===== src/rtl/demux1to64_stream.sv =====
// Registered 1-to-N stream demultiplexer: a single input skid register (stage A)
// feeds N_OUT independently back-pressured lane holding registers (stage B).
module demux1to64_stream #(
  parameter int DATA_W = 8,
  parameter int N_OUT  = 64,
  parameter int SEL_W  = $clog2(N_OUT)
) (
  input  logic                    clk,
  input  logic                    rst_n,
  input  logic                    i_in_valid,
  output logic                    o_in_ready,
  input  logic [DATA_W-1:0]       i_in_data,
  input  logic [SEL_W-1:0]        i_in_sel,
  output logic [N_OUT-1:0]        o_out_valid,
  input  logic [N_OUT-1:0]        i_out_ready,
  output logic [N_OUT*DATA_W-1:0] o_out_data,
  output logic                    o_err_sel_oor,
  output logic [15:0]             o_drop_cnt
);

  // One extra bit so the range compare stays meaningful when N_OUT is a power of two.
  localparam logic [SEL_W:0] N_OUT_L = (SEL_W+1)'(N_OUT);
  localparam logic [15:0]    CNT_MAX = 16'hFFFF;

  logic                           r_a_valid;
  logic [DATA_W-1:0]              r_a_data;
  logic [SEL_W-1:0]               r_a_sel;
  logic [N_OUT-1:0]               r_lane_valid;
  logic [N_OUT-1:0][DATA_W-1:0]   r_lane_data;
  logic                           r_err_sel_oor;
  logic [15:0]                    r_drop_cnt;

  logic [N_OUT-1:0]               w_drain;
  logic [N_OUT-1:0]               w_lane_free;
  logic [N_OUT-1:0]               w_sel_hot;
  logic [N_OUT-1:0]               w_lane_load;
  logic                           w_a_oor;
  logic                           w_a_advance;
  logic                           w_discard;
  logic                           w_accept;

  // Stage A advance decision; in_ready depends on out_ready but never on in_valid.
  always_comb begin
    w_drain     = r_lane_valid & i_out_ready;
    w_lane_free = ~r_lane_valid | w_drain;
    w_a_oor     = ({1'b0, r_a_sel} >= N_OUT_L);
    w_sel_hot   = {N_OUT{1'b0}};
    for (int k = 0; k < N_OUT; k++) begin
      w_sel_hot[k] = (r_a_sel == SEL_W'(k));
    end
    w_a_advance = r_a_valid & (w_a_oor | (|(w_sel_hot & w_lane_free)));
    w_discard   = w_a_advance & w_a_oor;
    w_lane_load = {N_OUT{w_a_advance & ~w_a_oor}} & w_sel_hot;
    o_in_ready  = ~r_a_valid | w_a_advance;
    w_accept    = i_in_valid & o_in_ready;
  end

  // Stage A skid register.
  always_ff @(posedge clk or negedge rst_n) begin
    if (!rst_n) begin
      r_a_valid <= 1'b0;
      r_a_data  <= {DATA_W{1'b0}};
      r_a_sel   <= {SEL_W{1'b0}};
    end else if (w_accept) begin
      r_a_valid <= 1'b1;
      r_a_data  <= i_in_data;
      r_a_sel   <= i_in_sel;
    end else if (w_a_advance) begin
      r_a_valid <= 1'b0;
    end
  end

  // Lane holding registers: a refill takes priority over a drain, so no bubble.
  always_ff @(posedge clk or negedge rst_n) begin
    if (!rst_n) begin
      r_lane_valid <= {N_OUT{1'b0}};
      r_lane_data  <= {(N_OUT*DATA_W){1'b0}};
    end else begin
      for (int k = 0; k < N_OUT; k++) begin
        if (w_lane_load[k]) begin
          r_lane_valid[k] <= 1'b1;
          r_lane_data[k]  <= r_a_data;
        end else if (w_drain[k]) begin
          r_lane_valid[k] <= 1'b0;
        end
      end
    end
  end

  // Out-of-range discard pulse and saturating drop counter.
  always_ff @(posedge clk or negedge rst_n) begin
    if (!rst_n) begin
      r_err_sel_oor <= 1'b0;
      r_drop_cnt    <= 16'd0;
    end else begin
      r_err_sel_oor <= w_discard;
      if (w_discard && (r_drop_cnt != CNT_MAX)) begin
        r_drop_cnt <= r_drop_cnt + 16'd1;
      end
    end
  end

  assign o_out_valid   = r_lane_valid;
  assign o_out_data    = r_lane_data;
  assign o_err_sel_oor = r_err_sel_oor;
  assign o_drop_cnt    = r_drop_cnt;

endmodule


===== config.mk =====
export PLATFORM = asap7
export DESIGN_NAME = demux1to64_stream
export DESIGN_NICKNAME = d
export VERILOG_FILES = /design/src/rtl/demux1to64_stream.sv
export SDC_FILE = /design/constraint.sdc
export NUM_CORES = 1
export LEC_CHECK = 0
export BUFFER_PORTS_ARGS = -buffer_cell BUFx2_ASAP7_75t_R
export CORE_MARGIN = 1.5
export CORE_UTILIZATION = 56
export CORNER = WC
export DETAILED_ROUTE_END_ITERATION = 16
export PLACE_DENSITY = 0.82
export SYNTH_ARGS = -nofsm -noshare
export SYNTH_HDL_FRONTEND = slang
export SYNTH_SLANG_ARGS = --single-unit
export TNS_END_PERCENT = 10

===== constraint.sdc =====
# times in ps, capacitances in fF
create_clock -name clk -period 890 [get_ports clk]
set_clock_uncertainty 5 [all_clocks]
set_input_delay 44.5 -clock clk [delete_from_list [all_inputs] [get_ports clk]]
set_output_delay 44.5 -clock clk [all_outputs]
set_load 2 [all_outputs]

After elaboration in Yosys (flattened, before gate mapping)
Cells that the tools add are included.
{"block": "classes", "n_reduce_logical": 67, "bitwise_logic": 9, "eq_ne": 63, "n_mux": 130}
{"cell": "AND 64 bit", "count": 3}
{"cell": "== test 6 bit, second input constant", "count": 32}
{"cell": "two-way mux 1 bit", "count": 130}
{"cell": "nonzero test 2 bit", "count": 65}
{"cell": "== test 6 x 5 -> 1 bit, second input constant", "count": 16}
{"cell": "inverter 64 bit", "count": 1}
{"cell": "bitwise OR 64 bit", "count": 1}
{"cell": "OR reduction 64 bit", "count": 1}
{"cell": "== test 6 x 4 -> 1 bit, second input constant", "count": 8}
{"cell": "== test 6 x 3 -> 1 bit, second input constant", "count": 4}
{"cell": "== test 6 x 2 -> 1 bit, second input constant", "count": 2}
{"cell": "== test 6 x 1 -> 1 bit, second input constant", "count": 1}
{"cell": "zero test 6 bit", "count": 1}
{"cell": "AND 1 bit", "count": 2}
{"cell": "inverter 1 bit", "count": 1}
{"cell": "bitwise OR 1 bit", "count": 1}
{"block": "totals", "inputBits": 81, "out_inout_bits": 594, "word_cells": 400, "regBits": 591}

Longest topological paths before layout
Gate-level depths: netlist (run 1).
{"block": "logic_depth", "ltp_word": 8, "mapped_depth": 12, "depth_no_buf": 8}

Worst setup path before layout (run 1)
Ideal clock, no wire load.
{"block": "synth_timing", "path_kind": "register to register", "start": "reg r_a_sel[3]", "end": "reg r_lane_data, in the netlist o_out_data[47]", "required_time_ps": 845.2, "stages_incl_launch_ff": 12, "path_slack_ps": 207.6, "arrival_ps": 637.6, "setup_ps": 39.8, "n_path_buf": 4, "period_less_slack_ps": 682.4, "cell_sequence": "DFFASRHQNx1 > BUFx2 > AND4x1 > BUFx2 > OA31x2 > OR4x1 > NOR3x2 > AOI211x1 > BUFx6f > BUFx4f > AND3x1 > AOI21x1"}
{"block": "synth_via", "elab_chain_len": 5, "word_cells_on_any_way": 68, "cone_classes": "63 x eq/ne; 3 x bitwise; 2 x reduce/logical"}
{"element": "from (decl)", "line_no": "27", "rtl": "logic [SEL_W-1:0] r_a_sel;"}
{"element": "from (signal assigned)", "line_no": "63", "rtl": "r_a_sel <= {SEL_W{1'b0}};"}
{"element": "from (signal assigned)", "line_no": "67", "rtl": "r_a_sel <= i_in_sel;"}
{"element": "== test 6 x 1 -> 1 bit (tied with other cells)", "line_no": "49", "rtl": "w_sel_hot[k] = (r_a_sel == SEL_W'(k));"}
{"element": "AND 64 bit", "line_no": "51", "rtl": "w_a_advance = r_a_valid & (w_a_oor | (|(w_sel_hot & w_lane_free)));"}
{"element": "OR reduction 64 bit", "line_no": "51"}
{"element": "AND 1 bit", "line_no": "51"}
{"element": "AND 64 bit *", "line_no": "53", "rtl": "w_lane_load = {N_OUT{w_a_advance & ~w_a_oor}} & w_sel_hot;"}
{"element": "to (signal assigned)", "line_no": "77", "rtl": "r_lane_data <= {(N_OUT*DATA_W){1'b0}};"}
{"element": "to (signal, indexed assignment)", "line_no": "82", "rtl": "r_lane_data[k] <= r_a_data;"}
{"element": "to (decl)", "line_no": "29", "rtl": "logic [N_OUT-1:0][DATA_W-1:0] r_lane_data;"}
Every way passes the cells marked *; elsewhere a longest branch is shown, timed or not.
A chain may end at the register's enable or synchronous reset.

Final worst setup path (run 1)
{"block": "layout_timing", "start": "reg r_a_sel[2]", "end": "reg r_lane_valid[31], in the netlist o_out_valid[31]"}
{"block": "layout_via", "elab_chain_len": 6, "word_cells_on_any_way": 70, "cone_classes": "63 x eq/ne; 1 x mux; 3 x bitwise; 3 x reduce/logical"}
{"element": "== test 6 x 1 -> 1 bit (tied with other cells)", "line_no": "49"}
{"element": "AND 64 bit", "line_no": "51"}
{"element": "OR reduction 64 bit", "line_no": "51"}
{"element": "AND 1 bit", "line_no": "51"}
{"element": "AND 64 bit *", "line_no": "53"}
{"element": "two-way mux 1 bit / nonzero test 2 bit (equally long branches)"}
{"element": "to (signal assigned)", "line_no": "76", "rtl": "r_lane_valid <= {N_OUT{1'b0}};"}
{"element": "to (decl)", "line_no": "28", "rtl": "logic [N_OUT-1:0] r_lane_valid;"}
Marked as above.

==> results of run 1 <==
[per-layer routing]
layer  share of wire  wire (um)  track usage
M3              0.47       6240        0.338
M6            0.0025         33      0.00291
M2              0.29       3790        0.385
M7                 0          0            0
M5             0.053        695       0.0485
M4              0.18       2410       0.0710
[logic make-up (layout without fill, tap and decap cells)]
| group | count (synthesis) | count (layout) |
|---|---|---|
| AO/OA/AOI/OAI | 638 | 638 |
| other | 2 | 608 |
| AND/OR/NAND/NOR | 684 | 684 |
| buffers and inverters | 800 | 1634 |
| flip-flops | 591 | 591 |
[critical path, cell delays in order (launching register included)]
cell and delay [ps]:
DFFASRHQNx1 145, NOR2x1 75, AND2x2 77, OA31x2 57, OR4x1 74, NOR3x2 42
AOI211x1 95, BUFx2 97, NAND2x1 100, OAI21x1 36, BUFx2 38
[layout by cell type (no fill, tap or decap), types with 7 or more instances in the layout]
cell         synthesis  layout
BUFx16f              0      32
NAND2x1             51      51
NAND3x1             14      14
NAND2x2             40      40
AOI211x1             7       7
OAI21x1             41      41
AND4x1               9       9
BUFx5                0       8
OA21x2              29      29
OA211x2             27      27
BUFx8                0      12
DFFASRHQNx1        591     591
AOI21x1            512     512
TIEHIx1              1     591
OR2x2               27      27
INVx1              586     585
TIELOx1              1      17
BUFx3                6      16
BUFx6f              13       8
BUFx2              183     962
AND3x1             522     522
[what timing repair did]
item,CTS,global route
endpoints found under the hold margin,150,2
setup buffers,0,0
endpoints found under the setup margin,0,3
hold buffers,261,2
[registers in the layout, indices dropped and copies added (netlist names)]
signal / count
o_out_data: 512
o_out_valid: 64
r_a_data: 8
r_a_sel: 6
r_a_valid: 1
[how the worst min path moves through the flow]
stage / cells past startpoint / slack (ps) / to
2_1_floorplan: 0 / 11 / o_out_data[0]$_DFFE_PN0P_
3_3_place_gp: 2 / 59 / o_out_valid[32]$_DFFE_PN0P_
3_5_place_dp: 2 / 60 / o_out_valid[15]$_DFFE_PN0P_
4_1_cts: 5 / 0.4 / r_a_valid$_DFFE_PN0P_
5_1_grt: 5 / 0.1 / o_out_valid[21]$_DFFE_PN0P_
6_report: 5 / 3 / o_out_valid[58]$_DFFE_PN0P_
[cell type report]
cell class,instances,area [um^2]
Sequential cell,591,224
Fill cell,3559,209
Multi-Input combinational cell,1322,139
Timing Repair Buffer,989,73.5
Tie cell,608,26.6
Inverter,586,25.6
Clock buffer,53,13.3
Tap cell,248,7.23
Clock inverter,6,0.714
[power by group]
part	switching [mW]	leakage (nW)	internal (mW)
logic	0.721	3330	0.383
clock network	0.215	292	0.245
registers	0.173	1700	0.881
==> impl_metrics.ini, run 1 <==
[power]
p_leak_nw = 5320
vdd_drop_max_mv = 3.16
p_total_mw = 2.62
pwr_density_cell_mw_per_mm2 = 5140

[critical_path]
cp_max_fo = 19
start_kind = flip-flop
cp.arrival_ps = 980
crit_path_end = o_out_valid[31]$_DFFE_PN0P_
cp-end-kind = flip-flop
required_ps = 1003
r2r-end = o_out_valid[31]$_DFFE_PN0P_
reg2reg_depth = 10
rr_startpoint = r_a_sel[2]$_DFFE_PN0P_
path_class = flip-flop to flip-flop
worstSetupStartpoint = r_a_sel[2]$_DFFE_PN0P_
r2r_setup_slack_ps = 24

[yosys]
ys_async_sr_fraction = 1.00
yosys.area_share.xor_xnor = 0
synthAdderAreaFrac = 0
synth_comb_area_leader = compound AO/OA/AOI/OAI gates
synth_largest_area_cell = DFFASRHQNx1
ys_warn_count = 1
yosysUniqueCellTypes = 37
ys_ff_latch = 591
ys_top_cells_by_area = DFFASRHQNx1, AOI21x1, AND3x1
synthSimpleGateAreaFrac = 0.157
synthTopCellsByCount = DFFASRHQNx1, INVx1, AND3x1
syn-cell-area_um2 = 406
seq_area_frac_synth = 0.552
synth_compound_area_frac = 0.185
postSynthCellCount = 2715
synth.top_cell.area_share = 0.552
ys.flop_type = DFFASRHQNx1
postSynthAreaPerCell_um2 = 0.150
synthMostInstantiatedCell = DFFASRHQNx1

[drt]
wire_per_inst_um = 2.99
drtIter0Drc = 1109
routed_wl_um = 13200
drcViolationCount = 0
dr.pass1.iters = 6
ant_nets = 0
via_per_inst = 7.62
via_count = 33500

[die]
initial_core_util = 0.565
num_rows = 99
boundaryPins = 675
dieArea_um2 = 896
core_um2 = 719
die_h_um = 29.9
die_w_um = 29.9

[finish]
area_growth_pct = 25.6
fin_nets = 4213
diodes = 0
fin_area_um2 = 510
finalNonFillerCells = 4403
fin_util = 0.710
drive_gt1_frac = 0.286

[clock_network]
cts_root_buffer = BUFx8
insertion_delay_ps = 135
htreeDepth = 2
cts_tree = built
cts_buffers = 34
cts_buffer_depth = 3
clk_pin_slew_ps = 29
clock-sinks = 591

[placed_design]
hpwl_um = 9370
dp_cells = 4081
placed_area_um2 = 477
gp_routability_congestion = 0.605
io_buffers = 657
pre_cts_slack_ps = 67.7

[run_status]
status = finished clean

[min_path]
hp-start = i_out_ready[58]
hp-class = input port to flip-flop

[grt]
grt_pass1_vias = 28800
grt_start_max_net_pins = 89
gr-usage-all-layers = 0.170
grt_first_pass_wirelength_um = 18800
grt_overflow = 0

[sta]
setup_violations = 0
rsz0062_at_grt = false
fin_crit_sh = 0.973
tightestPinTransition_ps = 278
final-hold-violation-count = 0
slew_headroom = 0.130
hold_slack_ps = 3.32
setup_tns_ps = 0
fmax_mhz = 1150
min_period_ps = 866
drv_slew = 0
setup_slack_ps = 23.8

[flow_run]
maxCapViolCount = 0
Note: power is estimated with default switching activity, not from simulation.
==> inputs of run 2 (changes only) <==
Settings changed: MAX_ROUTING_LAYER set to M5, SETUP_SLACK_MARGIN set to 10.0.
==> run 2 against run 1 <==
  * Sequential share of layout area about the same
  * Via count down 0.93%
  * Die area is the same
  * Combinational power is essentially flat
  * Sequential power about the same
  * Global-route usage up 5.0 points
  * Total power hardly changed
==> impl_metrics.ini, run 2 (synthesis gave the netlist of run 1 again) <==
[run_status]
status = finished clean

[grt]
grt_util_m4 = 0.0707
grt_util_m2 = 0.383
grt_start_max_net_pins = 91
use_m3 = 0.332
grt_first_pass_wirelength_um = 18600
grt_overflow = 0
gr-usage-all-layers = 0.220
grt_pass1_vias = 28900
top_usage_layer = M2

[min_path]
min_to = o_out_valid[56]$_DFFE_PN0P_
hp-start = i_out_ready[56]
min_delay_path_depth = 5
hp-class = input port to flip-flop

[sta]
final-hold-violation-count = 0
setup_slack_ps = 36.3
tightestPinTransition_ps = 276
fin_crit_sh = 0.959
fmax_mhz = 1170
min_period_ps = 854
drv_slew = 0
rsz0062_at_grt = false
setup_tns_ps = 0
slew_headroom = 0.138
setup_violations = 0

[clock_network]
insertion_delay_ps = 135
cts_buffer_depth = 3
htreeDepth = 2
cts_buffers = 34
cts_root_buffer = BUFx8
clock-sinks = 591
cts_tree = built
clk_pin_slew_ps = 24

[flow_run]
maxCapViolCount = 0

[die]
die_h_um = 29.9
num_rows = 99
initial_core_util = 0.565
dieArea_um2 = 896
boundaryPins = 675
core_um2 = 719
die_w_um = 29.9

[placed_design]
dp_cells = 4078
io_buffers = 657
hpwl_um = 9270
gp_routability_congestion = 0.692
pre_cts_slack_ps = 30.8

[critical_path]
r2r-end = o_out_valid[31]$_DFFE_PN0P_
critical_path_buf_inv_count = 4
start_kind = flip-flop
crit_slowest_cell = DFFASRHQNx1
cp.arrival_ps = 804
worstSetupStartpoint = r_a_sel[0]$_DFFE_PN0P_
cp_max_fo = 15
reg2reg_depth = 11
path_cells = INVx1, AND3x1, BUFx2, AOI221x1, AND5x2, NAND2x1, BUFx2, OR2x2, BUFx2
path_class = flip-flop to primary output
cpMostUsedCell = BUFx2
cp-end-kind = primary output
worst_path_largest_cell_delay_ps = 144
rr_startpoint = r_a_sel[5]$_DFFE_PN0P_
cp_top_family = buffers and inverters
r2r_setup_slack_ps = 43
required_ps = 841

[power]
power_frac_seq = 0.403
power_frac_comb = 0.421
p_int_mw = 1.51
vdd_drop_max_mv = 3.21
swShare = 0.424
p_sw_mw = 1.11
p_leak_nw = 5330
pwr_density_cell_mw_per_mm2 = 5140
clkPwrFrac = 0.176

[finish]
area_growth_pct = 25.7
fin_nets = 4219
fillers = 3537
final_cell_mix = BUFx2, DFFASRHQNx1, TIEHIx1
drive_gt1_frac = 0.287
layout_commonest_cell = BUFx2
diodes = 0
multi_input_area_um2 = 139
regArea_um2 = 224
fin_util = 0.710
finalNonFillerCells = 4410
largest_reg_flops = 512

[drt]
dr.pass1.iters = 7
wire_per_inst_um = 2.96
via_count = 33200
ant_nets = 0
via_per_inst = 7.53
drtIter0Drc = 1049
drcViolationCount = 0
routed_wl_um = 13000
## run 2: cell types whose count changed in the layout (fill, tap and decap cells not counted), sizes merged
cell / change
BUF: +3
INV: +5
CKINVDC: -1
## run 2: through the flow
step           hold WS (ps)  total power, mW  area [um^2]
2_1_floorplan          11.3             1.78          433
3_3_place_gp           58.9             2.11          477
3_5_place_dp           59.9             2.13          477
4_1_cts               0.524             2.61          510
5_1_grt             0.00444             2.69          511
6_report               5.84             2.63          511
## run 2: what timing repair did
action                                 in CTS  in global routing
setup endpoints to repair                   1                  1
setup buffers                               2                  2
endpoints found under the hold margin     153                  1
hold buffers                              267                  1
## run 2: power groups by stage
stage          combinational [mW]  clock, mW  sequential, mW
6_report                     1.11      0.461            1.06
5_1_grt                      1.15      0.476            1.07
4_1_cts                      1.09      0.459            1.05
3_5_place_dp                 1.06          0            1.07
3_3_place_gp                 1.05          0            1.06
2_1_floorplan               0.767          0            1.02
## run 2: area by class of cell
type / count / share of cell area
tie: 608 / 0.0521
clock inverter: 10 / 0.00171
clock buffer: 50 / 0.0256
timing repair buffer: 995 / 0.145
tap: 248 / 0.0142
multi-input combinational: 1322 / 0.273
sequential: 591 / 0.439
inverter: 586 / 0.0502
## run 2: tightest hold or removal path, cell delays in order
cell and delay [ps]:
BUFx2 20, BUFx2 30, BUFx2 31, OAI21x1 13, BUFx2 28
## run 2: layer usage
layer,share of wire,routed length [um]
M6,0,0
M7,0,0
M2,0.29,3820
M4,0.18,2380
M3,0.47,6160
M5,0.052,682
## run 2: worst max-delay path by stage
stage | endpoint | slack, ps | cells after the start
2_1_floorplan | o_out_data[47]$_DFFE_PN0P_ | 208 | 11
3_3_place_gp | o_out_data[164]$_DFFE_PN0P_ | 45 | 9
3_5_place_dp | o_out_data[165]$_DFFE_PN0P_ | 31 | 9
4_1_cts | o_in_ready | 28 | 9
5_1_grt | o_in_ready | 18 | 9
6_report | o_in_ready | 36 | 9
==> inputs of run 3 (changes only) <==
Settings changed: CORE_UTILIZATION 56 to 40, GPL_TIMING_DRIVEN set to 0, HOLD_SLACK_MARGIN set to 8.0, PLACE_DENSITY 0.82 to unset.
==> run 3 against run 2 <==
  * Register-to-register slack worse by 15 ps
  * Clock power increased by 5.2%
  * Critical path depth increased by 2
  * Clock-buffer cell count grew 6
  * Total power rose by 5.8%
  * Worst setup slack worse by 7.9 ps
  * Core utilization shrank 18 points
  * Cell count grew 5.0%
  * Global-route usage down 2.9 points
  * Critical endpoint is now o_out_data[20]$_DFFE_PN0P_
  * Largest cell class unchanged
  * Largest power group unchanged
  * Highest routed layer unchanged
==> impl_metrics.ini, run 3 (synthesis gave the netlist of run 1 again) <==
[run_status]
status = finished clean

[sta]
tightestPinTransition_ps = 245
slew_headroom = 0.235
setup_violations = 0
final-hold-violation-count = 0
fmax_mhz = 1160
rsz0062_at_grt = false
fin_crit_sh = 0.968
setup_slack_ps = 28.4
min_period_ps = 862
setup_tns_ps = 0
drv_slew = 0

[finish]
largest_reg_flops = 512
diodes = 0
final_cell_mix = BUFx2, DFFASRHQNx1, TIEHIx1
drive_gt1_frac = 0.316
area_growth_pct = 30.3
fillers = 5586
layout_commonest_cell = BUFx2
fin_nets = 4395

[critical_path]
crit_slowest_cell = AOI211x1
cp.arrival_ps = 950
critical_path_buf_inv_count = 3
cp_max_fo = 10
start_kind = flip-flop
path_cells = BUFx2, OA211x2, AO21x1, OA31x2, OR4x1, NOR3x2, AOI211x1, BUFx6f, BUFx4f, AND3x1, AOI21x1
cp-end-kind = flip-flop
path_class = flip-flop to flip-flop
worst_path_largest_cell_delay_ps = 126
cp_top_family = compound AO/OA/AOI/OAI gates
required_ps = 978

[min_path]
hp-class = input port to flip-flop

[clock_network]
cts_buffer_depth = 3
cts_buffers = 36
clock-sinks = 591
cts_tree = built
htreeDepth = 2
insertion_delay_ps = 136
clk_pin_slew_ps = 25
cts_root_buffer = BUFx8
post_cts_resized = 0

[grt]
grt_overflow = 0
grt_first_pass_wirelength_um = 21100
grt_util_m2 = 0.347
grt_start_max_net_pins = 71
grt_util_m4 = 0.0484
gr-usage-all-layers = 0.191
grt_pass1_vias = 28900
top_usage_layer = M2
use_m3 = 0.290

[die]
dieArea_mm2 = 0.00122
initial_core_util = 0.404
die_w_um = 34.9
die_h_um = 34.9
boundaryPins = 675
num_rows = 117
core_mm2 = 0.00100

[power]
power_frac_seq = 0.372
clkPwrFrac = 0.175
pwr_density_cell_mw_per_mm2 = 5250
p_leak_nw = 5730
power_frac_comb = 0.454
p_int_mw = 1.59
vdd_drop_max_mv = 2.28
p_sw_mw = 1.18
swShare = 0.425

[placed_design]
pre_cts_slack_ps = 42.1
gp_routability_congestion = 0.658
hpwl_um = 11700
io_buffers = 657

[drt]
drtIter0Drc = 845
ant_nets = 0
via_count = 34300
drcViolationCount = 0
dr.pass1.iters = 4
routed_wl_um = 15400
via_per_inst = 7.40
wire_per_inst_um = 3.32

[flow_run]
maxCapViolCount = 0
run 3: changes by cell type in the layout (fill, tap and decap cells not counted):
cell    before   now
BUFx2      963  1132
BUFx4f       0    12
INVx2        1     0
BUFx6f       7    13
BUFx24       0    10
INVx3        5     3
INVx6        2     1
INVx1      585   586
BUFx10       3     7
BUFx3       17     6
BUFx5       10     0
run 3: repair_timing:
action,CTS,global route
endpoints found under the setup margin,0,1
setup buffers,0,1
hold endpoints to repair,230,1
hold buffers,286,1
run 3: path summary, 6_finish.rpt:
path                                        startpoint                     endpoint  slack (ps)  cells after the start
min in group asynchronous                        rst_n  o_out_data[362]$_DFFE_PN0P_          19                      4
setup reg to reg                r_a_sel[5]$_DFFE_PN0P_   o_out_data[20]$_DFFE_PN0P_          28                     11
setup / recovery                r_a_sel[5]$_DFFE_PN0P_   o_out_data[20]$_DFFE_PN0P_          28                     11
hold reg to reg            o_out_data[158]$_DFFE_PN0P_  o_out_data[158]$_DFFE_PN0P_          78                      1
hold / removal                         i_out_ready[46]  o_out_valid[46]$_DFFE_PN0P_          18                      6
max in group asynchronous                        rst_n   o_out_data[35]$_DFFE_PN0P_         497                      7
run 3: area by class of cell:
type                            instances  area (um^2)  area share
Clock inverter                          7        0.612     0.00116
Buffer                                214         17.2      0.0324
Tie cell                              608         26.6      0.0502
Multi-Input combinational cell       1322          139       0.263
Inverter                              586         25.6      0.0484
Timing Repair Buffer                  955         73.4       0.139
Clock buffer                           56         14.2      0.0267
Sequential cell                       591          224       0.423
Tap cell                              293         8.54      0.0161
run 3: worst min-delay path: stages:
cell and delay [ps]:
BUFx2 20, BUFx2 24, BUFx2 23, OR2x2 30, BUFx2 29, NAND2x1 12
run 3: through the flow:
stage	hold slack, ps	instances	total power, mW	utilization	instance area (um^2)
final	18.1	4632	2.78	0.527	529
after global routing	9.86	4632	2.86	0.527	529
after CTS	8.09	4630	2.77	0.527	529
after detailed placement	51.9	4281	2.26	0.491	494
after global placement	58.7	4271	2.28	0.487	489
after floorplan	11.3	3321	1.78	-	433
run 3: power groups by stage:
stage	combinational, mW	sequential [mW]	clock (mW)
5_1_grt	1.31	1.04	0.504
4_1_cts	1.26	1.03	0.486
3_5_place_dp	1.22	1.04	0
6_report	1.26	1.03	0.485
3_3_place_gp	1.21	1.07	0
2_1_floorplan	0.767	1.02	0
run 3: routing by layer:
layer	vias up	wire, um	part of all wire
M2	19600	5510	0.36
M4	532	1970	0.13
M6	0	0	0
M7	-	0	0
M3	2929	7270	0.47
M5	0	636	0.041
M1	11200	-	-
